### src/rtl/frankie_pkg.sv
// Shared encodings for the Frankie control sequencer: states, opcodes, ALU codes,
// opcode classes and the opcode -> ALU operation mapping.
package frankie_pkg;

  typedef enum logic [2:0] {
    S_FETCH  = 3'd0,
    S_DECODE = 3'd1,
    S_EXEC   = 3'd2,
    S_MEM    = 3'd3,
    S_WB     = 3'd4,
    S_HALT   = 3'd5
  } state_e;

  typedef enum logic [2:0] {
    CLS_ALU, CLS_ONE, CLS_RD, CLS_WR, CLS_HALT, CLS_ILL
  } op_class_e;

  localparam logic [4:0] APUT = 5'b00000;
  localparam logic [4:0] SPUT = 5'b00001;
  localparam logic [4:0] AADD = 5'b00010;
  localparam logic [4:0] ASUB = 5'b00011;
  localparam logic [4:0] SPEK = 5'b00100;
  localparam logic [4:0] SPOP = 5'b00101;
  localparam logic [4:0] RPOP = 5'b00110;
  localparam logic [4:0] JIMM = 5'b00111;
  localparam logic [4:0] JACC = 5'b01000;
  localparam logic [4:0] JCMP = 5'b01001;
  localparam logic [4:0] JRET = 5'b01010;
  localparam logic [4:0] JFNC = 5'b01011;
  localparam logic [4:0] CEQU = 5'b01100;
  localparam logic [4:0] CLES = 5'b01101;
  localparam logic [4:0] CGRE = 5'b01110;
  localparam logic [4:0] LORR = 5'b01111;
  localparam logic [4:0] LAND = 5'b10000;
  localparam logic [4:0] SHFL = 5'b10001;
  localparam logic [4:0] SHFR = 5'b10010;
  localparam logic [4:0] LOAD = 5'b10011;
  localparam logic [4:0] STOR = 5'b10100;
  localparam logic [4:0] BKAC = 5'b10101;
  localparam logic [4:0] BKRA = 5'b10110;
  localparam logic [4:0] SWAP = 5'b10111;
  localparam logic [4:0] HALT_OP_DEFAULT = 5'b11111;

  localparam logic [3:0] ALU_AND = 4'b0000;
  localparam logic [3:0] ALU_OR  = 4'b0001;
  localparam logic [3:0] ALU_ADD = 4'b0010;
  localparam logic [3:0] ALU_SUB = 4'b0011;
  localparam logic [3:0] ALU_LT  = 4'b0100;
  localparam logic [3:0] ALU_GT  = 4'b0101;
  localparam logic [3:0] ALU_EQ  = 4'b0110;
  localparam logic [3:0] ALU_SHL = 4'b1000;
  localparam logic [3:0] ALU_SHR = 4'b1001;

  function automatic logic [3:0] alu_code(input logic [4:0] op);
    case (op)
      AADD:    return ALU_ADD;
      ASUB:    return ALU_SUB;
      CEQU:    return ALU_EQ;
      CLES:    return ALU_LT;
      CGRE:    return ALU_GT;
      LORR:    return ALU_OR;
      SHFL:    return ALU_SHL;
      SHFR:    return ALU_SHR;
      default: return ALU_AND;
    endcase
  endfunction

endpackage

### src/rtl/frankie_op_classify.sv
// Combinational opcode classifier: maps the IR opcode to its execution class
// and flags undefined opcodes.
module frankie_op_classify
  import frankie_pkg::*;
#(
  parameter int                  OPCODE_W = 5,
  parameter logic [OPCODE_W-1:0] HALT_OP  = HALT_OP_DEFAULT
) (
  input  logic [OPCODE_W-1:0] opcode,
  output op_class_e           op_class,
  output logic                illegal
);

  always_comb begin
    op_class = CLS_ILL;
    if (opcode == HALT_OP) begin
      op_class = CLS_HALT;
    end else begin
      case (opcode)
        AADD, ASUB, CEQU, CLES, CGRE, LORR, LAND, SHFL, SHFR: op_class = CLS_ALU;
        APUT, JIMM, JACC, JCMP, JRET, JFNC, SWAP:             op_class = CLS_ONE;
        SPEK, SPOP, RPOP, LOAD:                               op_class = CLS_RD;
        SPUT, STOR, BKAC, BKRA:                               op_class = CLS_WR;
        default:                                              op_class = CLS_ILL;
      endcase
    end
  end

  assign illegal = (op_class == CLS_ILL);

endmodule

### src/rtl/frankie_seq_ctrl.sv
// Frankie multicycle control sequencer with req/ack memory handshake, HALT and
// illegal-opcode detection. Define MEM_TIMEOUT_EN to add the memory-ack timeout.
module frankie_seq_ctrl
  import frankie_pkg::*;
#(
  parameter int                  OPCODE_W   = 5,
  parameter int                  ALUOP_W    = 4,
  parameter logic [OPCODE_W-1:0] HALT_OP    = HALT_OP_DEFAULT,
  parameter int                  TMO_CYCLES = 64
) (
  input  logic                CLK,
  input  logic                Reset,
  input  logic [OPCODE_W-1:0] OPCODE,
  input  logic                flagbit,
  input  logic                mem_ack,
  input  logic                resume,
  output logic                mem_req,
  output logic                MemWrite,
  output logic [2:0]          MemDst,
  output logic [1:0]          MemSrc,
  output logic                InstWrite,
  output logic                PCWrite,
  output logic                SPWrite,
  output logic                MaryWrite,
  output logic                ShelleyWrite,
  output logic                CompWrite,
  output logic                RAWrite,
  output logic [2:0]          PCSrc,
  output logic [1:0]          SPSrc,
  output logic [1:0]          MarySrc,
  output logic [1:0]          ShelleySrc,
  output logic                RASrc,
  output logic                SrcA,
  output logic [1:0]          SrcB,
  output logic [ALUOP_W-1:0]  ALUOP,
  output logic [2:0]          state_o,
  output logic                halted,
  output logic                illegal,
  output logic                tmo_err
);

  state_e    state, state_nxt;
  op_class_e cls;
  logic      is_ill;
  // Cleared asynchronously by Reset, so every output drops at once and stays
  // low for the first cycle after release.
  logic      run;

  frankie_op_classify #(.OPCODE_W(OPCODE_W), .HALT_OP(HALT_OP)) u_classify (
    .opcode   (OPCODE),
    .op_class (cls),
    .illegal  (is_ill)
  );

`ifdef MEM_TIMEOUT_EN
  localparam int TMO_W = $clog2(TMO_CYCLES + 1);
  logic [TMO_W-1:0] tmo_cnt;
  logic             tmo_q, waiting, tmo_hit;

  assign waiting = run && (state == S_FETCH || state == S_MEM) && !mem_ack;
  assign tmo_hit = waiting && (tmo_cnt == TMO_W'(TMO_CYCLES - 1));
  assign tmo_err = tmo_q;

  always_ff @(posedge CLK or posedge Reset) begin
    if (Reset) begin
      tmo_cnt <= '0;
      tmo_q   <= 1'b0;
    end else begin
      if (state_nxt != state) tmo_cnt <= '0;
      else if (waiting)       tmo_cnt <= tmo_cnt + 1'b1;
      if (tmo_hit) tmo_q <= 1'b1;
    end
  end
`else
  logic unused_cfg;
  assign unused_cfg = ^TMO_CYCLES;
  assign tmo_err    = 1'b0;
`endif

  always_comb begin
    state_nxt = state;
    if (run) begin
      case (state)
        S_FETCH:  if (mem_ack) state_nxt = S_DECODE;
        S_DECODE: begin
          case (cls)
            CLS_ALU, CLS_ONE: state_nxt = S_EXEC;
            CLS_RD, CLS_WR:   state_nxt = S_MEM;
            CLS_HALT:         state_nxt = S_HALT;
            default:          state_nxt = S_FETCH;
          endcase
        end
        S_EXEC:   state_nxt = (cls == CLS_ALU) ? S_WB : S_FETCH;
        S_MEM:    if (mem_ack) state_nxt = (cls == CLS_RD) ? S_WB : S_FETCH;
        S_WB:     state_nxt = S_FETCH;
        S_HALT:   if (resume) state_nxt = S_FETCH;
        default:  state_nxt = S_FETCH;
      endcase
    end
`ifdef MEM_TIMEOUT_EN
    if (tmo_hit) state_nxt = S_HALT;
`endif
  end

  always_ff @(posedge CLK or posedge Reset) begin
    if (Reset) begin
      state <= S_FETCH;
      run   <= 1'b0;
    end else begin
      state <= state_nxt;
      run   <= 1'b1;
    end
  end

  assign state_o = state;

  always_comb begin
    mem_req = 1'b0; MemWrite = 1'b0; MemDst = '0; MemSrc = '0;
    InstWrite = 1'b0; PCWrite = 1'b0; SPWrite = 1'b0; MaryWrite = 1'b0;
    ShelleyWrite = 1'b0; CompWrite = 1'b0; RAWrite = 1'b0;
    PCSrc = '0; SPSrc = '0; MarySrc = '0; ShelleySrc = '0;
    RASrc = 1'b0; SrcA = 1'b0; SrcB = '0; ALUOP = '0;
    halted = 1'b0; illegal = 1'b0;
    if (run) begin
      case (state)
        S_FETCH: begin
          mem_req = 1'b1;
          if (mem_ack) begin
            InstWrite = 1'b1;
            PCWrite   = 1'b1;
          end
        end
        S_DECODE: illegal = is_ill;
        S_EXEC: begin
          if (cls == CLS_ALU) begin
            SrcB  = flagbit ? 2'b00 : 2'b01;
            ALUOP = ALUOP_W'(alu_code(OPCODE));
          end else begin
            case (OPCODE)
              JIMM: begin PCWrite = 1'b1; PCSrc = flagbit ? 3'b001 : 3'b010; end
              JACC: begin PCWrite = 1'b1; PCSrc = flagbit ? 3'b101 : 3'b100; end
              JCMP: begin PCWrite = 1'b1; PCSrc = flagbit ? 3'b111 : 3'b110; end
              JRET: begin PCWrite = 1'b1; PCSrc = 3'b011; end
              JFNC: begin
                PCWrite = 1'b1; PCSrc = flagbit ? 3'b001 : 3'b010;
                RAWrite = 1'b1; RASrc = 1'b1;
              end
              APUT: begin
                if (flagbit) begin ShelleyWrite = 1'b1; ShelleySrc = 2'b01; end
                else         begin MaryWrite = 1'b1;    MarySrc = 2'b11;    end
              end
              SWAP: begin
                MaryWrite = 1'b1; MarySrc = 2'b10;
                ShelleyWrite = 1'b1; ShelleySrc = 2'b10;
              end
              default: ;
            endcase
          end
        end
        S_MEM: begin
          mem_req = 1'b1;
          if (OPCODE == SPEK)                 MemDst = 3'b101;
          else if (OPCODE inside {LOAD, STOR}) MemDst = flagbit ? 3'b011 : 3'b001;
          else                                 MemDst = 3'b100;
          if (cls == CLS_WR) begin
            MemWrite = 1'b1;
            if (OPCODE == BKAC)      MemSrc = {1'b0, flagbit};
            else if (OPCODE == BKRA) MemSrc = 2'b10;
            if (mem_ack && OPCODE inside {SPUT, BKAC, BKRA}) begin
              SPWrite = 1'b1; SPSrc = 2'b01;
            end
          end
        end
        S_WB: begin
          if (cls == CLS_ALU) begin
            if (OPCODE inside {CEQU, CLES, CGRE}) CompWrite = 1'b1;
            else begin MaryWrite = 1'b1; MarySrc = 2'b01; end
          end else begin
            if (OPCODE == RPOP)                RAWrite = 1'b1;
            else if (OPCODE == SPEK && flagbit) ShelleyWrite = 1'b1;
            else                               MaryWrite = 1'b1;
            if (OPCODE inside {SPOP, RPOP}) begin SPWrite = 1'b1; SPSrc = 2'b10; end
          end
        end
        S_HALT:  halted = 1'b1;
        default: ;
      endcase
    end
  end

endmodule

### config.mk
export PLATFORM = ihp-sg13g2
export DESIGN_NAME = frankie_seq_ctrl
export DESIGN_NICKNAME = d
export VERILOG_FILES = /design/src/rtl/frankie_pkg.sv /design/src/rtl/frankie_op_classify.sv /design/src/rtl/frankie_seq_ctrl.sv
export SDC_FILE = /design/constraint.sdc
export NUM_CORES = 1
export LEC_CHECK = 0
export ABC_AREA = 1
export BUFFER_PORTS_ARGS = -buffer_cell sg13g2_buf_2
export CORE_AREA = 25 25 88 91
export DETAILED_ROUTE_END_ITERATION = 7
export DIE_AREA = 0 0 113 116
export GPL_TIMING_DRIVEN = 0
export SLEW_MARGIN = 0
export SYNTH_ARGS = -nofsm -noshare
export SYNTH_HDL_FRONTEND = slang
export SYNTH_SLANG_ARGS = --single-unit
### constraint.sdc
create_clock -name CLK -period 1 [get_ports CLK]
set_input_delay 0 -clock CLK [delete_from_list [all_inputs] [get_ports CLK]]
set_output_delay 0 -clock CLK [all_outputs]
set_load 0.1 [all_outputs]
## Yosys cells after proc, flatten, opt, wreduce, memory -nomap -nowiden

Memory sizes are Yosys's and may differ from the RTL's.
Cells that the tools add are included.

- Reduce and logical (&&, ||, !) cells: 15
- Mux-type cells: 101
- Equality and inequality tests: 31

Operators by type and width:

| kind | count |
|---|---|
| $mux 1 | 55 |
| $mux 3 | 13 |
| $eq 5x4->1 const B | 7 |
| $mux 2 | 16 |
| $eq 5x5->1 const B | 6 |
| $eq 5x3->1 const B | 4 |
| $pmux 2 s2 | 4 |
| $pmux 3 s5 | 1 |
| $pmux 1 s2 | 7 |
| $eq 3x2->1 const B | 4 |
| $eq 3x3->1 const B | 4 |
| $mux 4 | 3 |
| $pmux 3 s4 | 1 |
| $pmux 3 s3 | 1 |
| $reduce_or 2->1 | 4 |
| $eq 3x1->1 const B | 2 |
| $logic_not 3->1 | 2 |
| $ne 2x2->1 const B | 3 |
| $reduce_bool 3->1 | 2 |
| $eq 5x1->1 const B | 1 |
| $logic_not 5->1 | 1 |
| $reduce_or 5->1 | 1 |
| $reduce_and 4->1 | 1 |
| $reduce_bool 2->1 | 2 |
| $logic_and 1x1->1 | 2 |

- Word-level logic and storage cells: 151
- Bits in read-only memories: 224
- Bits in registers: 4
- Input port bits: 10
- Memories kept: 2

Memories:

| memory | words | width | read ports | clocked after memory_dff | write ports | RTL line | RTL |
|---|---|---|---|---|---|---|---|
| (name not given) | 32 | 4 | 1 | 0 | 0 | frankie_pkg.sv:55 | `case (op)` |
| (name not given) | 32 | 3 | 1 | 0 | 0 | frankie_op_classify.sv:19 | `case (opcode)` |

## Logic depth before layout (Yosys ltp)

- Depth in word-level cells: 7
- Mapped depth: 10

## By module

Synthesis repeated with hierarchy kept, for this count alone.

- Cells, all modules: 187
- Area, all modules: 1651.1 um^2

Modules (own cells, without submodules):

| module | sequential area each (um^2) | cells an instance | area each (um^2) | instances |
|---|---|---|---|---|
| frankie_seq_ctrl | 196.0 | 165 | 1482.3 | 1 |
| frankie_op_classify | 0.0 | 22 | 168.7 | 1 |

## Worst setup path before layout

Ideal clock, no wire load.

- Kind: register to output
- Start: register state[2] (netlist: state_o[2])
- End: output port SPWrite
- Data required time: 1.000 ns
- Stages on the path, launching flop included: 4
- Buffers on the path: 0
- Data arrival time: 2.360 ns
- Setup slack: -1.360 ns
- Cells stage by stage: dfrbpq_1 -> nand4_1 -> nor3_1 -> nand2b_1

- Word-level cells in the longest chain between the ends: 3

Ends and longest elaborated chain:

| what | RTL line | RTL |
|---|---|---|
| start: declaration | frankie_seq_ctrl.sv:42 | `state_e state, state_nxt;` |
| start signal: assignment | frankie_seq_ctrl.sv:110 | `state <= state_nxt;` |
| $eq 3x3->1 / $eq 3x2->1 (equally long branches) | frankie_seq_ctrl.sv:125 | `case (state)` |
| $pmux 1 s2 (*) | frankie_seq_ctrl.sv:125 |  |
| $mux 1 (*) | frankie_seq_ctrl.sv:124 | `if (run) begin` |
| end: declaration | frankie_seq_ctrl.sv:23 | `output logic SPWrite,` |

Mark *: on every way between the ends. The rest lies on a longest branch, timed or not.

## Final worst setup path

- Start: register state[2] (netlist: state_o[2])
- End: output port ShelleyWrite

- Word-level cells in the longest chain between the ends: 3

Ends and longest elaborated chain:

| what | RTL line | RTL |
|---|---|---|
| $eq 3x3->1 / $eq 3x2->1 (equally long branches) | frankie_seq_ctrl.sv:125 |  |
| $pmux 1 s2 (*) | frankie_seq_ctrl.sv:125 |  |
| $mux 1 (*) | frankie_seq_ctrl.sv:124 |  |
| end: declaration | frankie_seq_ctrl.sv:25 | `output logic ShelleyWrite,` |

Marked as above.

==> summary.txt <==
Run status = finished, violations left
Violated checks = setup timing
Worst slack, placed = -218 ps
Period utilisation layout = 119%
Most numerous cell on the critical path = sg13g2_nor2_2
Max VDD drop = 16.1 mV
CTS clock-pin slew for the worst setup and hold paths = 30 ps
Combined flip-flop and latch cell area = 201 um2
Number of buffers added by the clock tree synthesis step = 3
Total overflow reported by the global router = 0
Horizontal die dimension = 113 um
Max-cap check violation count = 0
Number of hold violations in the final report = 0
Post-synth top area cell = sg13g2_dfrbpq_1
Placed wire-length estimate = 3900 um
Final clock skew = 1.74 ps
Crit-path max FO = 5
Net total in the final layout = 250
Share of layout cells above drive strength 1 = 51.5%
Final routed wirelength across all metal layers = 5770 um
Avg Vias per Cell = 5.48
Post-layout worst setup margin = -188 ps
Synth Register Bits = 4
Synthesized area = 1370 um2
Input/output buffers = 43
Initial antenna violation count = 0
Area of the multi-input gates = 1110 um2
Crit path largest cell delay = 200 ps
Slew Limit Fails = 0
Antenna Nets Post-Route = 0
Length of the first detailed-routing pass in iterations = 4
Clock network latency to the later pin of the worst-skew pair = 140 ps
Maximum number of pins on one net before global-route repair = 9
Top cells by area in the synthesized netlist = sg13g2_dfrbpq_1 14%, sg13g2_nor2_1 14%, sg13g2_nand2_1 11%, sg13g2_inv_1 10%, sg13g2_nand3_1 8.6%
Standby leakage power = 110 nW
Via count of the first global-routing pass = 1209
Pwr per Cell Area = 646 nW/um2
Core Rows = 17
Antenna fix cells = 0
Setup repair after global routing missed its margin = true
Final Total Pwr = 1.87 mW
# hold bufs at CTS = 0
Data required time at the worst endpoint = 1000 ps
Clk sinks = 4
Shortest period the worst path allows = 1190 ps
Post-detailed-route DRC marker count = 0
Worst slew margin = 90.5%
Total Die Area = 13100 um2
Clock H-tree levels = 1
Filler cells = 183
CP Cell Sequence = nor3_2 > nand2_2 > nor2_2 > nand3_1 > buf_1 > nor2_2 > nor2_2 > nand2_2 > buf_8
Number of distinct standard cells referenced by the synthesized netlist = 24
Category of the most critical setup path = reg -> out
Yosys synthesis warning count = 1
Transition time at the pin with the least slew margin = 239 ps
CTS tree = done
Placed cells = 195
Layout-stage area growth over the synthesis result = 112%
Critical Path Sink Type = output pin
Maximum buffer depth of the clock tree = 2
Non-Filler Instances = 239
Slowest stage cell, crit path = sg13g2_dfrbpq_2
Root Driver = sg13g2_buf_2
Number of primary I/O pins = 47
Core area = 4010 um2
Avg Cell Area, Syn = 9.13 um2
Via count = 1310
Count of routing violations after the opening detailed-route iteration = 120
Starting utilization of the core area = 34.2%
Post-route worst hold slack = 125 ps
Proportion of netlist area held by the largest area contributor = 14.3%
Hold crit path type = in -> async
Fmax = 842 MHz
Sequential-to-total area share from yosys stat = 14.3%
Final setup violating endpoints = 27
First-pass GRT wire length = 8160 um
Post-synth top flop = sg13g2_dfrbpq_1
Total Routing Usage GR = 5.57%
Launching element type of the critical path = register
Post-Syn Instances = 150
Number of max-fanout violations in the final report = 0
Well-Tap Cells = 0
Die Height = 116 um
Routed WL per cell = 24.1 um
Critical path data arrival time = 1190 ps
RD Place Congestion = 0.571
## cells in the mapped netlist, types with 3 or more instances
master and n:
sg13g2_a21oi_1 6, sg13g2_buf_1 3, sg13g2_dfrbpq_1 4, sg13g2_inv_1 26, sg13g2_inv_2 3, sg13g2_nand2_1 21
sg13g2_nand2_2 3, sg13g2_nand2b_1 6, sg13g2_nand3_1 13, sg13g2_nor2_1 27, sg13g2_nor2_2 6, sg13g2_nor2b_1 3
sg13g2_nor3_1 11, sg13g2_o21ai_1 6
## sequential cells by signal, summed over array words and instances (netlist names)
signal,flops
run,1
state_o,3
## worst max-delay path: cells and delay by family (launching register included)
kind | cells | cell delay [ps]
flip-flops | 1 | 200
buffers and inverters | 2 | 230
AND/OR/NAND/NOR | 7 | 610
## area by class of cell
type                            instances  share of cell area [%]
Timing Repair Buffer                   83                    45.0
Multi-Input combinational cell        111                    38.3
Sequential cell                         4                    6.95
Inverter                               30                    6.83
Clock buffer                            4                    1.19
Tie cell                                4                    1.00
Buffer                                  3                   0.751
## final timing paths
kind / start / cells after the start / endpoint / slack, ps
worst min-delay path: Reset / 2 / state_o[2]$_DFFE_PP0P_ / 120
worst min register to register: state_o[2]$_DFFE_PP0P_ / 3 / state_o[2]$_DFFE_PP0P_ / 430
min in group CLK: OPCODE[3] / 4 / state_o[1]$_DFFE_PP0P_ / 170
worst max register to register: state_o[1]$_DFFE_PP0P_ / 10 / state_o[2]$_DFFE_PP0P_ / -50
max in group asynchronous: Reset / 2 / state_o[0]$_DFFE_PP0P_ / 850
worst max-delay path: state_o[2]$_DFFE_PP0P_ / 9 / ShelleyWrite / -190
## report_power, final
part / internal, mW / switching (mW)
sequential: 0.307 / 0.0378
combinational: 0.519 / 0.893
clock: 0.0698 / 0.0465
## cell usage in the layout, fill, tap and decap left out, types with 2 or more instances in the layout
master | synthesis | layout
sg13g2_a21oi_2 | 0 | 2
sg13g2_buf_1 | 3 | 30
sg13g2_nor2_2 | 6 | 23
sg13g2_nor2b_1 | 3 | 2
sg13g2_nor3_2 | 1 | 6
sg13g2_dfrbpq_2 | 0 | 3
sg13g2_inv_1 | 26 | 17
sg13g2_inv_4 | 1 | 3
sg13g2_buf_4 | 0 | 3
sg13g2_buf_8 | 0 | 25
sg13g2_a21oi_1 | 6 | 4
sg13g2_nand2b_1 | 6 | 6
sg13g2_inv_2 | 3 | 10
sg13g2_a22oi_1 | 2 | 2
sg13g2_buf_16 | 0 | 6
sg13g2_nor3_1 | 11 | 6
sg13g2_nand2_2 | 3 | 11
sg13g2_o21ai_1 | 6 | 6
sg13g2_nand3_1 | 13 | 13
sg13g2_nand2_1 | 21 | 13
sg13g2_tielo | 1 | 3
sg13g2_nor2_1 | 27 | 10
sg13g2_nand4_1 | 2 | 2
sg13g2_buf_2 | 0 | 26
## kinds of logic (layout without fill, tap and decap cells)
family                 count (synthesis)  after routing  synth area share [%]
AO/OA/AOI/OAI                         15             15                  10.5
buffers and inverters                 33            120                  14.3
flip-flops                             4              4                  14.3
other                                  2              4                  1.06
AND/OR/NAND/NOR                       96             96                  59.9
## per-stage QoR
stage                     setup TNS, ps  utilization (%)  area [um2]
after detailed placement          -1210             47.3        1900
after global placement            -1200             47.3        1900
after floorplan                   -6210                -        1510
after CTS                         -1860             64.5        2590
after global routing              -4890             72.3        2900
final                             -2670             72.3        2900
## routing by layer
metal   vias to the layer above  part of all wire, %  track usage, %  wire length [um]
Metal5                        -                    0               0                 0
Metal4                        0                  4.9               0               284
Metal3                       54                   40            7.95              2320
Metal2                      611                   55            15.0              3170
Metal1                      645                    -               -                 -
## what timing repair did
item	CTS	global route
endpoints found under the hold margin	0	0
pin swaps	17	20
setup buffers	28	22
resized for setup	67	25
endpoints found under the setup margin	28	34
gates cloned	0	0
No activity file was read; power rests on OpenSTA's default activity.
